**config.mk**
```make
export PLATFORM = ihp-sg13g2
export DESIGN_NAME = instr_sequencer_flat
export DESIGN_NICKNAME = d
export VERILOG_FILES = /design/src/rtl/instr_sequencer_if.sv /design/src/rtl/instr_sequencer.sv /design/src/flat_wrapper.sv
export SDC_FILE = /design/constraint.sdc
export NUM_CORES = 1
export LEC_CHECK = 0
export BUFFER_PORTS_ARGS = -buffer_cell sg13g2_buf_4
export CAP_MARGIN = 5
export CORE_MARGIN = 35
export CORE_UTILIZATION = 55
export CTS_BUF_LIST = sg13g2_buf_4 sg13g2_buf_8
export CTS_CLUSTER_DIAMETER = 40
export DETAILED_ROUTE_END_ITERATION = 8
export GPL_TIMING_DRIVEN = 0
export HOLD_SLACK_MARGIN = 0.06
export PLACE_DENSITY_LB_ADDON = 0.15
export SYNTH_ARGS = -nofsm -noshare
export SYNTH_HDL_FRONTEND = slang
export SYNTH_SLANG_ARGS = --single-unit
```
**constraint.sdc**
```tcl
create_clock -name clk -period 1.4 [get_ports clk]
set_input_delay 0.14 -clock clk [delete_from_list [all_inputs] [get_ports clk]]
set_output_delay 0.14 -clock clk [all_outputs]
set_load 0.1 [all_outputs]
```
**src/rtl/instr_sequencer_if.sv**
```systemverilog
// Host-load, program-memory and register-file bundle of the instruction sequencer.
// The master modport is the sequencer side; slave is the host/memory/regfile side.
interface instr_sequencer_if #(
    parameter int ADDR  = 4,
    parameter int WIDTH = 8
) ();
    logic             load_valid;
    logic [WIDTH-1:0] load_data;
    logic             load_ready;
    logic             mem_cs;
    logic             mem_we;
    logic [ADDR-1:0]  mem_addr;
    logic [WIDTH-1:0] mem_wdata;
    logic [WIDTH-1:0] mem_rdata;
    logic [1:0]       alu_op;
    logic             rf_we;
    logic [1:0]       rf_sel;
    logic [WIDTH-1:0] rf_wdata;

    modport master (
        input  load_valid, load_data, mem_rdata,
        output load_ready, mem_cs, mem_we, mem_addr, mem_wdata,
        output alu_op, rf_we, rf_sel, rf_wdata
    );

    modport slave (
        output load_valid, load_data, mem_rdata,
        input  load_ready, mem_cs, mem_we, mem_addr, mem_wdata,
        input  alu_op, rf_we, rf_sel, rf_wdata
    );
endinterface

```
**src/rtl/instr_sequencer.sv**
```systemverilog
// Loads a program into external memory, then fetches, waits and executes one word
// at a time, issuing register-file writebacks until a halt opcode, end of program or halt request.
module instr_sequencer #(
    parameter int ADDR   = 4,
    parameter int WIDTH  = 8,
    parameter int LENGTH = 16
) (
    input  logic            clk,
    input  logic            reset,
    input  logic            start,
    input  logic            halt_req,
    output logic [ADDR-1:0] pc,
    output logic            busy,
    output logic            done,
    instr_sequencer_if.master bus
);
    typedef enum logic [2:0] {IDLE, LOAD, FETCH, WAIT, EXEC, HALT} state_t;

    localparam logic [ADDR-1:0]  LAST    = ADDR'(LENGTH - 1);
    localparam logic [WIDTH-1:0] HALT_OP = '1;

    state_t          state, state_nx;
    logic [ADDR-1:0] lptr, lptr_nx, pc_nx;
    logic            pending, pending_nx;
    logic            halt_op;
    logic            is_halt;

    function automatic logic [WIDTH-1:0] zext_nibble(input logic [WIDTH-1:0] w);
        return {{(WIDTH-4){1'b0}}, w[3:0]};
    endfunction

    assign is_halt = (bus.mem_rdata == HALT_OP);

    always_ff @(posedge clk) begin
        if (reset) begin
            state       <= IDLE;
            pc          <= '0;
            lptr        <= '0;
            pending     <= 1'b0;
            halt_op     <= 1'b0;
            bus.rf_we   <= 1'b0;
            bus.alu_op  <= '0;
            bus.rf_sel  <= '0;
            bus.rf_wdata <= '0;
        end else begin
            state     <= state_nx;
            pc        <= pc_nx;
            lptr      <= lptr_nx;
            pending   <= pending_nx;
            bus.rf_we <= 1'b0;
            // Read data is valid in WAIT; decode it so EXEC presents the writeback.
            if (state == WAIT) begin
                halt_op   <= is_halt;
                bus.rf_we <= !is_halt;
                if (!is_halt) begin
                    bus.rf_sel   <= bus.mem_rdata[7:6];
                    bus.alu_op   <= bus.mem_rdata[5:4];
                    bus.rf_wdata <= zext_nibble(bus.mem_rdata);
                end
            end
        end
    end

    always_comb begin
        state_nx       = state;
        pc_nx          = pc;
        lptr_nx        = lptr;
        pending_nx     = pending;
        bus.load_ready = 1'b0;
        bus.mem_cs     = 1'b0;
        bus.mem_we     = 1'b0;
        bus.mem_addr   = '0;
        bus.mem_wdata  = '0;
        busy           = 1'b0;
        done           = 1'b0;

        case (state)
            IDLE, LOAD: begin
                bus.load_ready = 1'b1;
                if (bus.load_valid) begin
                    bus.mem_cs    = 1'b1;
                    bus.mem_we    = 1'b1;
                    bus.mem_addr  = lptr;
                    bus.mem_wdata = bus.load_data;
                    lptr_nx       = (lptr == LAST) ? '0 : lptr + 1'b1;
                    state_nx      = (lptr == LAST) ? IDLE : LOAD;
                end else if (state == IDLE && start) begin
                    pc_nx    = '0;
                    state_nx = FETCH;
                end
            end
            FETCH: begin
                busy         = 1'b1;
                bus.mem_cs   = 1'b1;
                bus.mem_addr = pc;
                pending_nx   = pending | halt_req;
                state_nx     = WAIT;
            end
            WAIT: begin
                busy       = 1'b1;
                pending_nx = pending | halt_req;
                state_nx   = EXEC;
            end
            EXEC: begin
                busy       = 1'b1;
                pending_nx = pending | halt_req;
                if (halt_op) begin
                    state_nx = HALT;
                end else begin
                    // pc saturates at the last word rather than wrapping.
                    pc_nx    = (pc == LAST) ? pc : pc + 1'b1;
                    state_nx = (pc == LAST || pending || halt_req) ? HALT : FETCH;
                end
            end
            HALT: begin
                done = 1'b1;
                if (start) begin
                    pending_nx = 1'b0;
                    state_nx   = IDLE;
                end
            end
            default: state_nx = IDLE;
        endcase
    end
endmodule

```
**src/flat_wrapper.sv**
```systemverilog
// flat-port wrapper written by rule: the top's interface ports become plain ports
module instr_sequencer_flat 
#(
    parameter int ADDR   = 4,
    parameter int WIDTH  = 8,
    parameter int LENGTH = 16
)
  (clk, reset, start, halt_req, pc, busy, done, bus_load_valid, bus_load_data, bus_mem_rdata, bus_load_ready, bus_mem_cs, bus_mem_we, bus_mem_addr, bus_mem_wdata, bus_alu_op, bus_rf_we, bus_rf_sel, bus_rf_wdata);
  instr_sequencer_if #(.ADDR(ADDR), .WIDTH(WIDTH)) bus_i ();
  input  logic clk;
  input  logic reset;
  input  logic start;
  input  logic halt_req;
  output logic [ADDR-1:0] pc;
  output logic busy;
  output logic done;
  input wire logic [$bits(bus_i.load_valid)-1:0] bus_load_valid;
  input wire logic [$bits(bus_i.load_data)-1:0] bus_load_data;
  input wire logic [$bits(bus_i.mem_rdata)-1:0] bus_mem_rdata;
  output wire logic [$bits(bus_i.load_ready)-1:0] bus_load_ready;
  output wire logic [$bits(bus_i.mem_cs)-1:0] bus_mem_cs;
  output wire logic [$bits(bus_i.mem_we)-1:0] bus_mem_we;
  output wire logic [$bits(bus_i.mem_addr)-1:0] bus_mem_addr;
  output wire logic [$bits(bus_i.mem_wdata)-1:0] bus_mem_wdata;
  output wire logic [$bits(bus_i.alu_op)-1:0] bus_alu_op;
  output wire logic [$bits(bus_i.rf_we)-1:0] bus_rf_we;
  output wire logic [$bits(bus_i.rf_sel)-1:0] bus_rf_sel;
  output wire logic [$bits(bus_i.rf_wdata)-1:0] bus_rf_wdata;
  assign bus_i.load_valid = bus_load_valid;
  assign bus_i.load_data = bus_load_data;
  assign bus_i.mem_rdata = bus_mem_rdata;
  assign bus_load_ready = bus_i.load_ready;
  assign bus_mem_cs = bus_i.mem_cs;
  assign bus_mem_we = bus_i.mem_we;
  assign bus_mem_addr = bus_i.mem_addr;
  assign bus_mem_wdata = bus_i.mem_wdata;
  assign bus_alu_op = bus_i.alu_op;
  assign bus_rf_we = bus_i.rf_we;
  assign bus_rf_sel = bus_i.rf_sel;
  assign bus_rf_wdata = bus_i.rf_wdata;
  instr_sequencer #(.ADDR(ADDR), .WIDTH(WIDTH), .LENGTH(LENGTH)) u_core (.clk(clk), .reset(reset), .start(start), .halt_req(halt_req), .pc(pc), .busy(busy), .done(done), .bus(bus_i));
endmodule
```
# After elaboration in Yosys (flattened, before gate mapping)
# Cells that the tools add are included.
# Widths: inputs -> output; s select.
totals:
  register_bits: 22
  input_bits: 21
  output_inout_bits: 34
  elab_cells: 68
classes:
  add_sub_neg: 2
  bitwise: 3
  reduce_logical: 15
  mux: 25
  n_eq_ne: 14
op_table:
  columns: ["operator", "n"]
  rows:
  - ["$mux 4", 6]
  - ["$mux 8", 2]
  - ["$pmux 4 s2", 2]
  - ["$mux 3", 5]
  - ["$pmux 3 s5", 1]
  - ["$add 4x1->4 const B", 2]
  - ["$eq 4x4->1 const B", 2]
  - ["$eq 8x8->1 const B", 1]
  - ["$ne 2x2->1 const B", 4]
  - ["$reduce_and 2->1", 4]
  - ["$mux 1", 7]
  - ["$eq 3x2->1 const B", 2]
  - ["$eq 3x3->1 const B", 2]
  - ["$reduce_and 5->1", 1]
  - ["$pmux 1 s2", 2]
  - ["$reduce_bool 2->1", 2]
  - ["$reduce_or 2->1", 2]
  - ["$eq 3x1->1 const B", 1]
  - ["$logic_not 3->1", 1]
  - ["$ne 3x2->1 const B", 1]
  - ["$reduce_or 3->1", 1]
  - ["$logic_or 1x1->1", 2]
  - ["$ne 2x1->1 const B", 1]
  - ["$not 1->1", 2]
  - ["other kinds (3)", 3]

# Depth between registers and ports, before layout
# Gate-level depths: netlist of run 1.
logic_depth:
  word_depth: 6
  depth_mapped: 6
  mapped_depth_nobuf: 4

# Worst setup path after synthesis of run 1
# OpenSTA, ideal clock, no wires.
synth_timing:
  kind: "register -> output"
  from: "reg u_core.state[2]"
  to: "out bus_mem_wdata[0]"
  path_slack_ns: -0.201
  stages_incl_launch_ff: 6
  t_required_ns: 1.260
  t_arrival_ns: 1.461
  n_path_buf: 2
  cell_sequence: "dfrbpq_1 > buf_8 > nor2_2 > and2_1 > buf_2 > and2_1"
synth_via:
  elab_chain_len: 3
  elab_cells_between_ends: 4
synth_rtl:
  columns: ["element", "line_no", "source"]
  rows:
  - ["from (decl)", "instr_sequencer.sv:22", "state_t state, state_nx;"]
  - ["from (signal assigned)", "instr_sequencer.sv:46", "state <= state_nx;"]
  - ["$eq 3x1->1 or $logic_not 3->1 (tied branches)", "instr_sequencer.sv:77", "case (state)"]
  - ["$reduce_or 2->1 (*)", "instr_sequencer.sv:77", null]
  - ["$mux 8 (*)", "instr_sequencer.sv:77", null]
  - ["to (decl)", "flat_wrapper.sv:24", "output wire logic [$bits(bus_i.mem_wdata)-1:0] bus_mem_wdata;"]
# Mark *: on every way between the ends. The rest lies on a longest branch, timed or not.

# Worst setup path in the final report of run 1
layout_timing:
  from: "reg u_core.state[1]"
  to: "out bus_mem_addr[1]"
layout_via:
  elab_chain_len: 3
  elab_cells_between_ends: 5
layout_rtl:
  columns: ["element", "line_no", "source"]
  rows:
  - ["$eq 3x1->1 or $logic_not 3->1 (tied branches)", "instr_sequencer.sv:77", null]
  - ["$reduce_or 2->1", "instr_sequencer.sv:77", null]
  - ["$pmux 4 s2 (*)", "instr_sequencer.sv:77", null]
  - ["to (decl)", "flat_wrapper.sv:23", "output wire logic [$bits(bus_i.mem_addr)-1:0] bus_mem_addr;"]
# Marks and branches as above.

==> run summary, run 1 <==
Total GRT Usage: 0.0515
Outcome: finished clean
H-tree depth: 2
Synth area leaders: dfrbpq_1 (44%), a21oi_1 (7.0%), nand2_1 (5.6%)
Die width: 137 µm
Final Hold Fails: 0
Worst setup SP type: register
Final Cell Area: 3690 µm²
Via Count: 1615
Seq/Total Area, Yosys: 0.437
# rows: 16
Power per cell area: 457 nW/µm²
Starting Density: 0.611
Detailed Route WL: 8590 µm
Synth cell types: 32
Worst Path Arrival: 1.25 ns
Commonest cells in the netlist: dfrbpq_1 (22), a21oi_1 (19), nand2_1 (19)
Placed Area: 3470 µm²
Worst Path Max Fanout: 8
Hold endpoint: u_core.pc[1]
F_max: 0.719 GHz
I/O Buffers: 49
Core Area: 4040 µm²
Tmin final: 1.39 ns
Multi-input gate area: 1200 µm²
Worst VDD drop: 3.93 mV
DRT iter0 DRCs: 152
Routability cong.: 0.514
Multiplexer area fraction after synthesis: 0
CTS tree: done
Num CTS Buffers: 5
Pin count of the biggest net entering global routing: 9
Max-fanout violation count: 0
Hold-fix buffers, CTS: 0
Worst Hold Class: in -> reg
Critical path data required time: 1.26 ns
Layout fillers: 105
Worst Max-Slew Pin Slew: 0.214 ns
Max Slew Vio Count: 0
Initial antenna violation count: 0
Drt pass-1 iters: 4
First-pass GRT wire length: 10700 µm
Die Span Y: 137 µm
Grt ovf: 0
Tapcells: 0
Share of layout cells above drive strength 1: 0.329
Final period util: 0.993
Synth-to-layout area growth: 49.5%
Root buffer cell: buf_4
Storage element area: 1080 µm²
Clock Sinks: 22
Area leader, netlist: dfrbpq_1
Leak: 62.4 nW
Yosys reg bits: 22
Worst setup EP type: primary output
Final net count: 276
Fin util: 0.914
Mapped Cells: 163
Compound-cell area share of the yosys netlist: 0.139
Syn Area/Cell: 15.1 µm²
Top FF cell, synth: dfrbpq_1
Crit Path Class: reg -> out
Reg2Reg Launch Point: u_core.state[2]
CTS clock-pin slew for the worst setup and hold paths: 0.05 ns
Half-perimeter wire length of the detailed placement result: 5920 µm
Post-synthesis xor/xnor area fraction: 0.0235
Max_cap viols: 0
Hold path startpoint: reset
I/O pins: 55
DRC viols: 0
Clock Tree Buf Depth: 2
Post-Syn Area: 2470 µm²
Reg-to-Reg End: u_core.bus.rf_wdata[2]
R2R cell count: 8
Clock Latency Late Sink: 0.20 ns
Final setup fails: 0
Worst slack, placed: 0.0292 ns
Vias per std cell: 6.33
Largest family of logic cells by synthesized area: simple AND/OR/NAND/NOR gates
Number of global-route vias before repair: 1439
Per-cell routed wire length: 33.7 µm
Simple-gate area share of the yosys netlist: 0.308
Remaining antenna violation count: 0
FF-to-FF setup slack: 0.18 ns
Relative slew slack: 0.915
Synth top area share: 0.437
Yosys warnings: 1
Layout Skew: 0.0128 ns
Hold depth: 2
N_diodes: 0
Die area: 18800 µm²
Total power: 1.69 mW
Worst setup margin: 0.00976 ns
Count leader, synth: dfrbpq_1
-- how the worst max path moves through the flow --
stage / cells past startpoint / to / slack (ns) / startpoint
after floorplan: 5 / bus_mem_wdata[1] / 0.003 / u_core.state[2]
after global placement: 5 / bus_mem_addr[1] / 0.36 / u_core.state[1]
after detailed placement: 8 / bus_mem_wdata[5] / 0.03 / u_core.state[2]
after CTS: 8 / bus_mem_wdata[3] / 0.005 / u_core.state[2]
final: 7 / bus_mem_addr[1] / 0.01 / u_core.state[1]
after global routing: 7 / bus_mem_addr[1] / -0.04 / u_core.state[1]
-- critical path, stage by stage (launching register included) --
cell	delay, ns
dfrbpq_2	0.23
buf_16	0.09
buf_2	0.11
buf_2	0.11
buf_4	0.11
nand3b_1	0.15
a21oi_2	0.13
buf_8	0.13
-- where the power goes --
group / internal [mW] / switching [mW] / total (mW)
registers: 0.884 / 0.0180 / 0.902
logic: 0.178 / 0.315 / 0.493
clock network: 0.136 / 0.154 / 0.290
total: 1.20 / 0.486 / 1.69
-- per-stage QoR --
step           instances  hold WS [ns]  TNS (ns)
2_1_floorplan        187         0.199         0
3_3_place_gp         236         0.289         0
3_5_place_dp         247         0.301         0
4_1_cts              255         0.102         0
5_1_grt              255         0.103   -0.0756
6_report             255         0.114         0
-- what timing repair did --
item / in CTS / in global routing
setup endpoints to repair: 13 / 10
hold endpoints to repair: 0 / 0
resized for setup: 12 / 8
setup buffers: 1 / 0
pin swaps: 1 / 1
-- cells by family after synthesis --
kind of cell | Yosys count
buffers and inverters | 20
other | 2
flip-flops | 22
XOR/XNOR | 4
AND/OR/NAND/NOR | 81
AO/OA/AOI/OAI | 34
-- registers in the layout, summed over array words and instances (netlist names), 2 cells and up --
register / count
u_core.bus.rf_sel: 2
u_core.pc: 4
u_core.state: 3
u_core.lptr: 4
u_core.bus.rf_wdata: 4
u_core.bus.alu_op: 2
-- cells in the final DEF, fill, tap and decap left out --
cell type	instances
a21o_1	3
a21oi_1	15
a21oi_2	5
a221oi_1	3
a22oi_1	1
and2_1	5
and2_2	8
and4_1	3
buf_1	15
buf_16	1
buf_2	4
buf_4	47
buf_8	13
dfrbpq_1	21
dfrbpq_2	1
inv_1	8
nand2_1	19
nand2b_1	7
nand3_1	2
nand3b_1	8
nand4_1	3
nor2_1	8
nor2_2	3
nor2b_1	4
nor3_1	6
nor4_1	1
nor4_2	1
o21ai_1	7
or2_1	2
or2_2	1
tiehi	22
tielo	4
xnor2_1	2
xor2_1	2
-- per-layer routing --
layer / GRT usage / vias up / routed length (µm)
Metal5: 0 / - / 11
Metal4: 0 / 2 / 778
Metal3: 0.0707 / 144 / 3120
Metal2: 0.143 / 742 / 4680
Metal1: - / 727 / -
-- final cells by class --
class | instances | share of cell area
multi-input cells | 119 | 0.324
plain buffers | 14 | 0.0512
inverters | 6 | 0.00886
flip-flops and latches | 22 | 0.293
tie cells | 26 | 0.0512
repair buffers | 61 | 0.249
clock inverters | 2 | 0.00295
clock buffers | 5 | 0.0197
Power figures use the tool's default switching activity.
==> inputs of run 2 (changes only) <==
==> constraint.sdc (replaced) <==
create_clock -name clk -period 1.4 [get_ports clk]
set_input_delay 0.28 -clock clk [delete_from_list [all_inputs] [get_ports clk]]
set_output_delay 0.28 -clock clk [all_outputs]
set_load 0.1 [all_outputs]
==> run summary, run 2 (synthesized netlist as in run 1, its figures left out) <==
Synth-to-layout area growth: 53.3%
Starting Density: 0.611
Sw frac: 0.285
Layout Skew: 0.00409 ns
Tmin final: 1.41 ns
Half-perimeter wire length of the detailed placement result: 5870 µm
Per-cell routed wire length: 33.1 µm
Share of layout cells above drive strength 1: 0.335
Worst setup EP type: primary output
Final net count: 278
Final Cell Area: 3780 µm²
First-pass GRT wire length: 11000 µm
Metal3 routed WL: 3560 µm
Outcome: finished with violations
WHS: 0.237 ns
I/O Buffers: 49
CTS clock-pin slew for the worst setup and hold paths: 0.05 ns
Num CTS Buffers: 5
Worst Max-Slew Pin Slew: 0.209 ns
Total GRT Usage: 0.0525
Worst setup margin: -0.00566 ns
Max incr delay on CP: 0.21 ns
Power per cell area: 452 nW/µm²
Clock power frac: 0.167
CP Cell Sequence: buf_1 -> nor2_2 -> and2_1 -> buf_8 -> buf_4 -> and2_2 -> buf_8
Hold-fix buffers, CTS: 0
Tapcells: 0
Share of power burned in registers: 0.528
Commonest cells after routing, fill and taps aside: buf_4 (44), tiehi (22), dfrbpq_1 (21)
Worst setup SP type: register
Failing checks: negative setup slack
Via Count: 1593
P_int: 1.22 mW
Sw Pwr: 0.487 mW
Routability cong.: 0.580
Die width: 137 µm
Final period util: 1.00
Die area: 18800 µm²
I/O pins: 55
Slowest library cell on the worst path: dfrbpq_2
Worst slack, placed: -0.0334 ns
Leak: 62.5 nW
Clock Latency Late Sink: 0.19 ns
Critical path data required time: 1.12 ns
DP Cell Count: 247
Die Span Y: 137 µm
Clock Tree Buf Depth: 2
Remaining antenna violation count: 0
Relative slew slack: 0.917
Drt pass-1 iters: 4
N_diodes: 0
Clock Sinks: 22
Vias per std cell: 6.20
CTS tree: done
# rows: 16
Root buffer cell: buf_4
Crit Path Class: reg -> out
Wl on Metal2: 4130 µm
Max-fanout violation count: 0
Commonest non-fill, non-tap cell in the layout: buf_4
Worst Path Arrival: 1.13 ns
Non-Filler Instances: 257
Pin count of the biggest net entering global routing: 9
Fin util: 0.937
Detailed Route WL: 8510 µm
Setup Total Neg Slack: -0.00610 ns
Grt ovf: 0
Max Slew Vio Count: 0
Top Registers: u_core.bus.rf_wdata: 4 flops, u_core.lptr: 4 flops, u_core.pc: 4 flops
Total power: 1.71 mW
Core Area: 4040 µm²
Final setup fails: 2
DRT iter0 DRCs: 247
Worst VDD drop: 4.90 mV
Placed Area: 3490 µm²
Routed wl Metal4: 816 µm
Final Hold Fails: 0
DRC viols: 0
Worst Path Max Fanout: 8
Max_cap viols: 0
Number of global-route vias before repair: 1463
F_max: 0.711 GHz
Worst Hold Class: in -> reg
Combinational power share: 0.305
Initial antenna violation count: 0
H-tree depth: 2
CP dominant cell by count: buf_8
## run 2: worst max-delay path: cells and delay by family, from the launching register on
family	cells	cell delay (ns)
DFF	1	0.21
buffers and inverters	4	0.40
and+or+nand+nor	3	0.33
## run 2: final timing paths
path / start / end / slack [ns] / cells after the start
worst min-delay path: reset / u_core.pc[1] / 0.24 / 2
worst min register to register: u_core.bus.rf_sel[1] / u_core.bus.rf_sel[1] / 0.32 / 2
worst max register to register: u_core.state[1] / u_core.bus.rf_wdata[2] / 0.11 / 8
worst max-delay path: u_core.state[1] / bus_mem_wdata[4] / -0.006 / 7
## run 2: power groups by stage
stage          Sequential (mW)  Clock [mW]  Combinational (mW)
2_1_floorplan            0.938           0               0.291
3_3_place_gp             0.909           0               0.430
3_5_place_dp             0.911           0               0.450
4_1_cts                  0.901       0.280               0.486
5_1_grt                  0.902       0.311               0.541
6_report                 0.901       0.286               0.521
## run 2: timing repair
item	CTS	global route
setup buffers	2	1
pin swaps	5	2
gates resized for setup	20	7
endpoints found under the setup margin	13	12
## run 2: metal layers
metal / part of all wire / track usage
Metal5: 0 / 0
Metal4: 0.096 / 0.00161
Metal3: 0.42 / 0.0845
Metal2: 0.49 / 0.129
## run 2: layout make-up
class                           count  area [µm²]
Multi-Input combinational cell    119        1200
Sequential cell                    22        1080
Timing Repair Buffer               63         980
Fill cell                          89         256
Buffer                             14         214
Tie cell                           26         189
Clock buffer                        5        72.6
Inverter                            6        32.7
Clock inverter                      2        10.9
